**config.mk**
```make
export PLATFORM = ihp-sg13g2
export DESIGN_NAME = vga_rx_monitor
export DESIGN_NICKNAME = d
export VERILOG_FILES = /design/src/rtl/vga_rx_monitor.sv
export SDC_FILE = /design/constraint.sdc
export NUM_CORES = 1
export LEC_CHECK = 0
export BUFFER_PORTS_ARGS = -buffer_cell sg13g2_buf_2
export CORE_MARGIN = 24
export CORE_UTILIZATION = 64
export CTS_BUF_LIST = sg13g2_buf_8
export CTS_CLUSTER_DIAMETER = 80
export DETAILED_ROUTE_END_ITERATION = 6
export GPL_TIMING_DRIVEN = 0
export PLACE_DENSITY = 0.88
export SETUP_SLACK_MARGIN = 0.15
export SYNTH_ARGS = -nofsm -noshare
export SYNTH_HDL_FRONTEND = slang
export SYNTH_SLANG_ARGS = --single-unit
export TNS_END_PERCENT = 5
```
**constraint.sdc**
```tcl
create_clock -name clk -period 3.95 [get_ports clk]
set_clock_uncertainty 0.2 [all_clocks]
set_input_delay 0.395 -clock clk [delete_from_list [all_inputs] [get_ports clk]]
set_output_delay 0.395 -clock clk [all_outputs]
set_load 0.005 [all_outputs]
```
**src/rtl/vga_rx_monitor.sv**
```systemverilog
// Receive-side VGA timing monitor: recovers raster position from the sync edges,
// checks line/frame timing, locks after clean frames and streams active pixels.
// Optional per-frame pixel checksum is built when VGA_RX_CHECKSUM_EN is defined.
module vga_rx_monitor #(
    parameter int HPIXELS     = 800,
    parameter int VLINES      = 521,
    parameter int HPULSE      = 96,
    parameter int VPULSE      = 2,
    parameter int HBP         = 144,
    parameter int HFP         = 784,
    parameter int VBP         = 31,
    parameter int VFP         = 511,
    parameter int LOCK_FRAMES = 2
) (
    input  logic        clk,
    input  logic        rst,
    input  logic        pix_en,
    input  logic        hsync,
    input  logic        vsync,
    input  logic [2:0]  red,
    input  logic [2:0]  green,
    input  logic [1:0]  blue,
    input  logic        err_clr,
    output logic        locked,
    output logic        pix_valid,
    output logic [9:0]  pix_x,
    output logic [8:0]  pix_y,
    output logic [7:0]  pix_rgb,
    output logic        frame_done,
    output logic [15:0] frame_sum,
    output logic [3:0]  err_flags,
    output logic [7:0]  err_cnt
);

    typedef enum logic [1:0] {SEARCH, TRACK, LOCKED} state_t;

    localparam int GW = (LOCK_FRAMES < 2) ? 1 : $clog2(LOCK_FRAMES + 1);
    // The 10-bit column counter saturates at 1023, so a timeout beyond that is clamped.
    localparam int TMO = (2 * HPIXELS > 1023) ? 1023 : 2 * HPIXELS;

    localparam logic [9:0]    TMO_PRE  = 10'(TMO - 1);
    localparam logic [9:0]    HLAST    = 10'(HPIXELS - 1);
    localparam logic [9:0]    HPULSE_C = 10'(HPULSE);
    localparam logic [9:0]    VLAST    = 10'(VLINES - 1);
    localparam logic [9:0]    VPULSE_C = 10'(VPULSE);
    localparam logic [9:0]    HBP_C    = 10'(HBP);
    localparam logic [9:0]    HFP_C    = 10'(HFP);
    localparam logic [9:0]    VBP_C    = 10'(VBP);
    localparam logic [9:0]    VFP_C    = 10'(VFP);
    localparam logic [GW-1:0] LOCK_C   = GW'(LOCK_FRAMES);

    state_t        state;
    state_t        state_next;
    logic [GW-1:0] good;
    logic [GW-1:0] good_next;
    logic [GW-1:0] good_inc;

    logic       hs_prev;
    logic       vs_prev;
    logic [9:0] col;
    logic [9:0] row;
    logic [9:0] col_next;
    logic [9:0] row_next;
    logic       exempt;
    logic       frame_err;

    logic       hs_fall;
    logic       hs_rise;
    logic       vs_fall;
    logic       vs_rise;
    logic       checking;
    logic       timeout;
    logic [3:0] err_now;
    logic       any_err;
    logic       frame_bad;
    logic       active;

    logic       locked_d;
    logic       pix_valid_d;
    logic       frame_done_d;
    logic       err_inc;

    always_comb begin
        hs_fall  = pix_en & hs_prev & ~hsync;
        hs_rise  = pix_en & ~hs_prev & hsync;
        vs_fall  = pix_en & vs_prev & ~vsync;
        vs_rise  = pix_en & ~vs_prev & vsync;
        checking = (state != SEARCH);

        col_next = col;
        if (hs_fall)
            col_next = '0;
        else if (col != 10'h3FF)
            col_next = col + 10'd1;

        row_next = row;
        if (vs_fall)
            row_next = '0;
        else if (hs_fall && row != 10'h3FF)
            row_next = row + 10'd1;

        timeout    = checking & pix_en & ~hs_fall & (col == TMO_PRE);
        err_now[0] = checking & ((hs_fall & ~exempt & (col != HLAST)) | timeout);
        err_now[1] = checking & hs_rise & (col_next != HPULSE_C);
        err_now[2] = checking & vs_fall & (row != VLAST);
        err_now[3] = checking & vs_rise & ((row_next != VPULSE_C) | (col_next != 10'd0));
        any_err    = |err_now;
        frame_bad  = frame_err | any_err;

        active = (col_next >= HBP_C) && (col_next < HFP_C) &&
                 (row_next >= VBP_C) && (row_next < VFP_C);
        good_inc = good + GW'(1);
    end

    always_ff @(posedge clk) begin
        if (rst) begin
            state <= SEARCH;
            good  <= '0;
        end else begin
            state <= state_next;
            good  <= good_next;
        end
    end

    // Lock progress is judged at each vsync fall; the hsync timeout overrides everything.
    always_comb begin
        state_next = state;
        good_next  = good;
        case (state)
            SEARCH: begin
                if (vs_fall) begin
                    state_next = TRACK;
                    good_next  = '0;
                end
            end
            TRACK: begin
                if (vs_fall) begin
                    if (frame_bad) begin
                        good_next = '0;
                    end else if (good_inc == LOCK_C) begin
                        state_next = LOCKED;
                        good_next  = good_inc;
                    end else begin
                        good_next = good_inc;
                    end
                end
            end
            LOCKED: begin
                if (any_err) begin
                    state_next = TRACK;
                    good_next  = '0;
                end
            end
            default: begin
                state_next = SEARCH;
                good_next  = '0;
            end
        endcase
        if (timeout) begin
            state_next = SEARCH;
            good_next  = '0;
        end
    end

    always_comb begin
        locked_d     = (state_next == LOCKED);
        pix_valid_d  = pix_en & active & locked_d;
        frame_done_d = vs_fall & ~frame_bad & locked_d;
        err_inc      = vs_fall & frame_bad;
    end

    // Sync samples idle high so the first low sample after reset reads as a fall.
    always_ff @(posedge clk) begin
        if (rst) begin
            hs_prev    <= 1'b1;
            vs_prev    <= 1'b1;
            col        <= '0;
            row        <= '0;
            exempt     <= 1'b0;
            frame_err  <= 1'b0;
            locked     <= 1'b0;
            pix_valid  <= 1'b0;
            frame_done <= 1'b0;
            pix_x      <= '0;
            pix_y      <= '0;
            pix_rgb    <= '0;
            err_flags  <= '0;
            err_cnt    <= '0;
        end else begin
            locked     <= locked_d;
            pix_valid  <= pix_valid_d;
            frame_done <= frame_done_d;
            err_flags  <= (err_clr ? 4'd0 : err_flags) | err_now;
            if (err_clr)
                err_cnt <= err_inc ? 8'd1 : 8'd0;
            else if (err_inc && err_cnt != 8'hFF)
                err_cnt <= err_cnt + 8'd1;
            if (pix_en) begin
                hs_prev   <= hsync;
                vs_prev   <= vsync;
                col       <= col_next;
                row       <= row_next;
                exempt    <= (state == SEARCH) ? 1'b1 : (hs_fall ? 1'b0 : exempt);
                frame_err <= vs_fall ? 1'b0 : (frame_err | any_err);
            end
            if (pix_valid_d) begin
                pix_x   <= col_next - HBP_C;
                pix_y   <= 9'(row_next - VBP_C);
                pix_rgb <= {red, green, blue};
            end
        end
    end

`ifdef VGA_RX_CHECKSUM_EN
    logic [15:0] acc;

    // The pixel sampled at the vsync fall already belongs to the new frame.
    always_ff @(posedge clk) begin
        if (rst) begin
            acc       <= '0;
            frame_sum <= '0;
        end else if (pix_en) begin
            if (vs_fall) begin
                frame_sum <= acc;
                acc       <= active ? {8'd0, red, green, blue} : 16'd0;
            end else if (active) begin
                acc <= acc + {8'd0, red, green, blue};
            end
        end
    end
`else
    assign frame_sum = 16'd0;
`endif

endmodule
```
Word level (Yosys, flattened, before mapping):

Index checks and enable logic that the tools add are counted.

* add/subtract/negate cells: 6
* magnitude comparators: 4
* equal/unequal tests: 15
* mux-type cells: 23
* bitwise operators: 36
* reduce and logical (&&, ||, !) cells: 14

Operators with widths (number)
* $mux W10: 4
* $ne A10 B10 Y1 const B: 4
* $and A1 B1 Y1: 25
* $add A10 B1 Y10 const B: 2
* $mux W2: 10
* $mux W8: 2
* $pmux W2 S3: 2
* $eq A10 B10 Y1 const B: 1
* $ge A10 B5 Y1 const B: 1
* $ge A10 B8 Y1 const B: 1
* $lt A10 B10 Y1 const B: 1
* $lt A10 B9 Y1 const B: 1
* $ne A10 B2 Y1 const B: 1
* $ne A10 B7 Y1 const B: 1
* $reduce_bool A10 Y1: 1
* $sub A10 B8 Y10 const B: 1
* $sub A9 B5 Y9 const B: 1
* $add A8 B1 Y8 const B: 1
* $ne A8 B8 Y1 const B: 1
* $not A1 Y1: 7
* $eq A2 B2 Y1 const B: 3
* $ne A2 B2 Y1 const B: 3
* $reduce_bool A2 Y1: 3
* $logic_and A1 B1 Y1: 5
* other kinds (11): 16

* register bits after elaboration: 70
* input bits: 14
* output and inout port bits: 58
* word-level logic and storage cells: 114

Logic depth before layout (Yosys ltp):

* depth in word-level cells: 16
* gate-level depth with buffers: 14

Worst setup path before layout:

No wires, ideal clock.

* kind: input port to flip-flop
* start point: input port pix_en
* end point: register pix_y[8]
* library setup time: 0.122 ns
* arrival time: 1.884 ns
* required time: 3.628 ns
* path slack: 1.744 ns
* stages: 14
* path through: buf_8 -> nand3b_1 -> buf_4 -> or2_1 -> buf_1 -> o21ai_1 -> or4_1 -> buf_4 -> mux2_1 -> or2_1 -> buf_4 -> nor2_2 -> buf_8 -> mux2_1

* cells in the longest elaborated chain, start to end: 16
* elaborated cells between the ends (all ways): 49

Ends and longest elaborated chain
* start, declared: line 17 `input logic pix_en,`
* $and A1 B1 Y1 (2 in series): line 84 `hs_fall = pix_en & hs_prev & ~hsync;`
* $logic_and A1 B1 Y1: line 99 `else if (hs_fall && row != 10'h3FF)`
* $mux W10: line 99
* $mux W10: line 97 `if (vs_fall)`
* $ne A10 B2 Y1: line 106 `err_now[3] = checking & vs_rise & ((row_next != VPULSE_C) | (col_next != 10'd0));`
* $or A1 B1 Y1: line 106
* $and A1 B1 Y1: line 106
* $reduce_or A4 Y1: line 107 `any_err = |err_now;`
* $or A1 B1 Y1: line 108 `frame_bad = frame_err | any_err;`
* $mux W2: line 138 `if (frame_bad) begin`
* $mux W2: line 137 `if (vs_fall) begin`
* $pmux W2 S3: line 129 `case (state)`
* $mux W2: line 159 `if (timeout) begin`
* $eq A2 B2 Y1: line 166 `locked_d = (state_next == LOCKED);`
* $and A1 B1 Y1: line 167 `pix_valid_d = pix_en & active & locked_d;`
* end signal, assigned: line 208 `pix_y <= 9'(row_next - VBP_C);`
* end, declared: line 27 `output logic [8:0] pix_y,`

Parallel ways exist; a longest one is shown, timed or not.
A chain may end at the register's enable or synchronous reset.

Worst setup path in the final report:

* start point: register col[0]
* end point: register pix_x[4]

* cells in the longest elaborated chain, start to end: 14
* elaborated cells between the ends (all ways): 31

Ends and longest elaborated chain
* start, declared: line 60 `logic [9:0] col;`
* start signal, assigned: line 201 `col <= col_next;`
* $add A10 B1 Y10 or $ne A10 B10 Y1 (tied branches): line 94, 93
* $mux W10: line 93 `else if (col != 10'h3FF)`
* $mux W10: line 91 `if (hs_fall)`
* $reduce_bool A10 Y1: line 106
* $or A1 B1 Y1: line 106
* $and A1 B1 Y1: line 106
* $reduce_or A4 Y1: line 107
* $or A1 B1 Y1: line 108
* $mux W2: line 138
* $mux W2: line 137
* $pmux W2 S3: line 129
* $mux W2: line 159
* $eq A2 B2 Y1: line 166
* $and A1 B1 Y1: line 167
* end signal, assigned: line 207 `pix_x <= col_next - HBP_C;`
* end, declared: line 26 `output logic [9:0] pix_x,`

Parallel ways exist; a longest one is shown, timed or not.

==> flow_metrics.py <==
metrics = {
    "min_path": {
        "hp-class": "reg -> reg",
        "hold_path_startpoint": "pix_y[6]$_SDFFE_PP0P_",
    },
    "global_routing": {
        "grt_pass1_vias": 4284,
        "antenna_found_initial": 0,
        "grt_max_degree": 17,
        "grt_usage_pct": 9.71,
        "grt_pass1_wl_um": 28400,
        "overflow": 0,
    },
    "timing": {
        "setup_violations": 0,
        "max-slew-margin-rel_pct": 87.1,
        "clock.fmax_mhz": 337,
        "fin_crit_sh_pct": 75.1,
        "holdWs_ns": 0.0968,
        "tightestPinTransition_ns": 0.323,
        "hold_violations": 0,
        "drv_fanout": 1,
        "rsz0062_at_grt": "false",
        "layout_setup_ws_ns": 0.985,
        "period_needed_ns": 2.97,
        "final_max_slew_viol_count": 0,
        "tns_ns": 0,
    },
    "power_and_ir_drop": {
        "leakage_nw": 190,
        "total_power_w": 0.00157,
        "cellPowerDensity_nw_per_um2": 163,
        "peakVddDrop_mv": 2.99,
    },
    "worst_setup_path": {
        "critical_path_peak_fanout": 8,
        "start_kind": "flop",
        "end_kind": "flop",
        "crit_required_ns": 3.85,
        "path_cells": "buf_2, buf_1, and4_1, buf_8, buf_1, nand4_1, a22oi_1, and2_1, and3_1, nand3_1, buf_2, buf_1, nor2_2, buf_8, buf_1, mux2_1",
        "startpoint": "col[0]$_SDFFE_PP0P_",
        "cp.depth": 16,
        "timing.rr.end": "pix_x[4]$_SDFFE_PP0P_",
        "crit_arrival_ns": 2.87,
        "crit_path_end": "pix_x[4]$_SDFFE_PP0P_",
        "worst_r2r_path_depth": 16,
        "crit_path_frequent_cell": "buf_1",
        "crit_path_max_incr_delay_ns": 0.22,
        "slowest_stage": "nand4_1",
        "r2r_setup_slack_ns": 0.98,
        "timing.rr.start": "col[0]$_SDFFE_PP0P_",
        "critical_path_class": "reg -> reg",
        "crit_buf_inv": 8,
        "critPathTopFamily": "buffers and inverters",
    },
    "place": {
        "portBuffers": 53,
        "dp_cells": 697,
        "dpl_worst_slack_ns": 0.790,
        "gp_congestion": 0.535,
        "dp.final_hpwl_um": 14200,
    },
    "clock_tree": {
        "cts_hold_buffers": 0,
        "clk_latency_ns": 0.23,
        "htree_num_levels": 4,
        "cts_made_buffers": 17,
        "path_clk_slew_ns": 0.03,
        "cts_setup_buffers": 0,
        "clockRootBuffer": "buf_8",
        "cts.path.max_buffers": 2,
        "cts.repair.resized": 0,
        "cts.sinks": 69,
        "tritoncts": "done",
    },
    "routing": {
        "drcViolationCount": 0,
        "vias": 4407,
        "ant_nets": 0,
        "drt-wirelength-per-cell_um": 24.9,
        "routed_wl_um": 18000,
        "drt_iter0_drc": 481,
        "viasPerCell": 6.08,
        "drtPass1Iterations": 4,
    },
    "yosys": {
        "syn_area_um2": 7880,
        "ys_seq_area_share_pct": 42.9,
        "syn-mean-instance-area_um2": 14.8,
        "ys.warnings.count": 1,
        "netlist_instances": 531,
        "synth_cell_types": 35,
        "synth-seq-cells": 69,
    },
    "floorplan": {
        "taps": 0,
        "die_h_um": 159,
        "core_um2": 11700,
        "placementRows": 28,
        "ioPinCount": 72,
        "die_w_um": 159,
        "die-area_um2": 25300,
        "initial_core_util_pct": 67.2,
    },
    "run_status": {
        "violations": "fanout limit",
        "status": "finished, violations left",
    },
    "cells_and_area": {
        "syn_to_final_growth_pct": 22.4,
        "fin_cells": 725,
        "layout_common_cells": "buf_1, dfrbpq_1, tiehi, buf_2, a21oi_1",
        "drive_gt1_share_pct": 13.8,
        "nNetsFinal": 730,
        "antenna_cells": 0,
    },
    "flow_run": {
        "drv_cap": 0,
    },
}
[area by class of cell]
| class | instances | area (um^2) |
|---|---|---|
| Clock inverter | 11 | 59.9 |
| Fill cell | 465 | 2090 |
| Timing Repair Buffer | 83 | 699 |
| Clock buffer | 17 | 401 |
| Buffer | 63 | 610 |
| Inverter | 20 | 109 |
| Tie cell | 85 | 617 |
| Sequential cell | 69 | 3380 |
| Multi-Input combinational cell | 377 | 3770 |
[synth_stat cells, drive strengths merged]
cell type  instances  area, um^2
dfrbpq            69        3380
buf               63         610
a21oi             47         426
nor2              40         298
nand3             38         345
o21ai             38         345
nand2             35         254
nor3              26         250
inv               20         109
nor2b             20         181
and2              17         154
mux2              16         290
nor4              12         142
nand2b            11        99.8
a221oi            10         145
or3               10         127
xnor2             10         145
nand4              9        98.0
or2                9        81.6
and4               6        87.1
a21o               5        65.3
and3               5        63.5
nand3b             4        50.8
xor2               4        58.1
a22oi              3        32.5
or4                2        29.0
tiehi              1        7.26
tielo              1        7.26
[metrics by stage]
step           cell area [um^2]  util [%]
6_report                   9640      82.2
5_1_grt                    9640      82.2
4_1_cts                    9640      82.2
3_5_place_dp               9180      78.2
3_3_place_gp               8960      76.4
2_1_floorplan              8480         -
[power by group]
group	total, W	switching, W	internal, W
logic	0.0000826	0.0000550	0.0000276
registers	0.000955	0.00000339	0.000952
clock network	0.000529	0.000208	0.000321
total	0.00157	0.000267	0.00130
[how the worst min path moves through the flow]
stage	end	cells past startpoint
global route	err_flags[2]$_SDFF_PP0_	2
finish	pix_y[6]$_SDFFE_PP0P_	2
floorplan	pix_x[5]$_SDFFE_PP0P_	2
detailed placement	pix_x[8]$_SDFFE_PP0P_	2
CTS	pix_x[8]$_SDFFE_PP0P_	2
global placement	pix_y[6]$_SDFFE_PP0P_	2
[registers in the layout, summed over array words and instances, names as in the netlist]
register	flops
err_flags	4
hs_prev	1
exempt	1
row	10
pix_rgb	8
err_cnt	8
state	2
frame_err	1
frame_done	1
vs_prev	1
pix_valid	1
good	2
pix_y	9
col	10
pix_x	10
[worst register-to-register path: stages, from the launching register on]
cell and delay [ns]:
dfrbpq_1 0.18, buf_2 0.08, buf_1 0.17, and4_1 0.21, buf_8 0.09, buf_1 0.16, nand4_1 0.22, a22oi_1 0.19
and2_1 0.14, and3_1 0.13, nand3_1 0.08, buf_2 0.10, buf_1 0.17, nor2_2 0.18, buf_8 0.12, buf_1 0.21
mux2_1 0.22
[per-layer routing]
metal | routed length (um) | share of wire (%) | GRT usage, % | vias to the layer above
Metal1 | - | - | - | 2167
Metal2 | 9080 | 50 | 25.9 | 1950
Metal3 | 7280 | 40 | 14.0 | 276
Metal4 | 1560 | 8.6 | 0.387 | 14
Metal5 | 114 | 0.63 | 0 | -
[logic make-up after synthesis]
kind of cell | share of synthesized area [%]
buffers and inverters | 9.12
and+or+nand+nor | 28.7
other | 0.184
xor gates and xnor gates | 2.58
AOI/OAI and AO/OA | 12.9
muxes | 3.68
DFF | 42.9
Power figures use the tool's default switching activity.
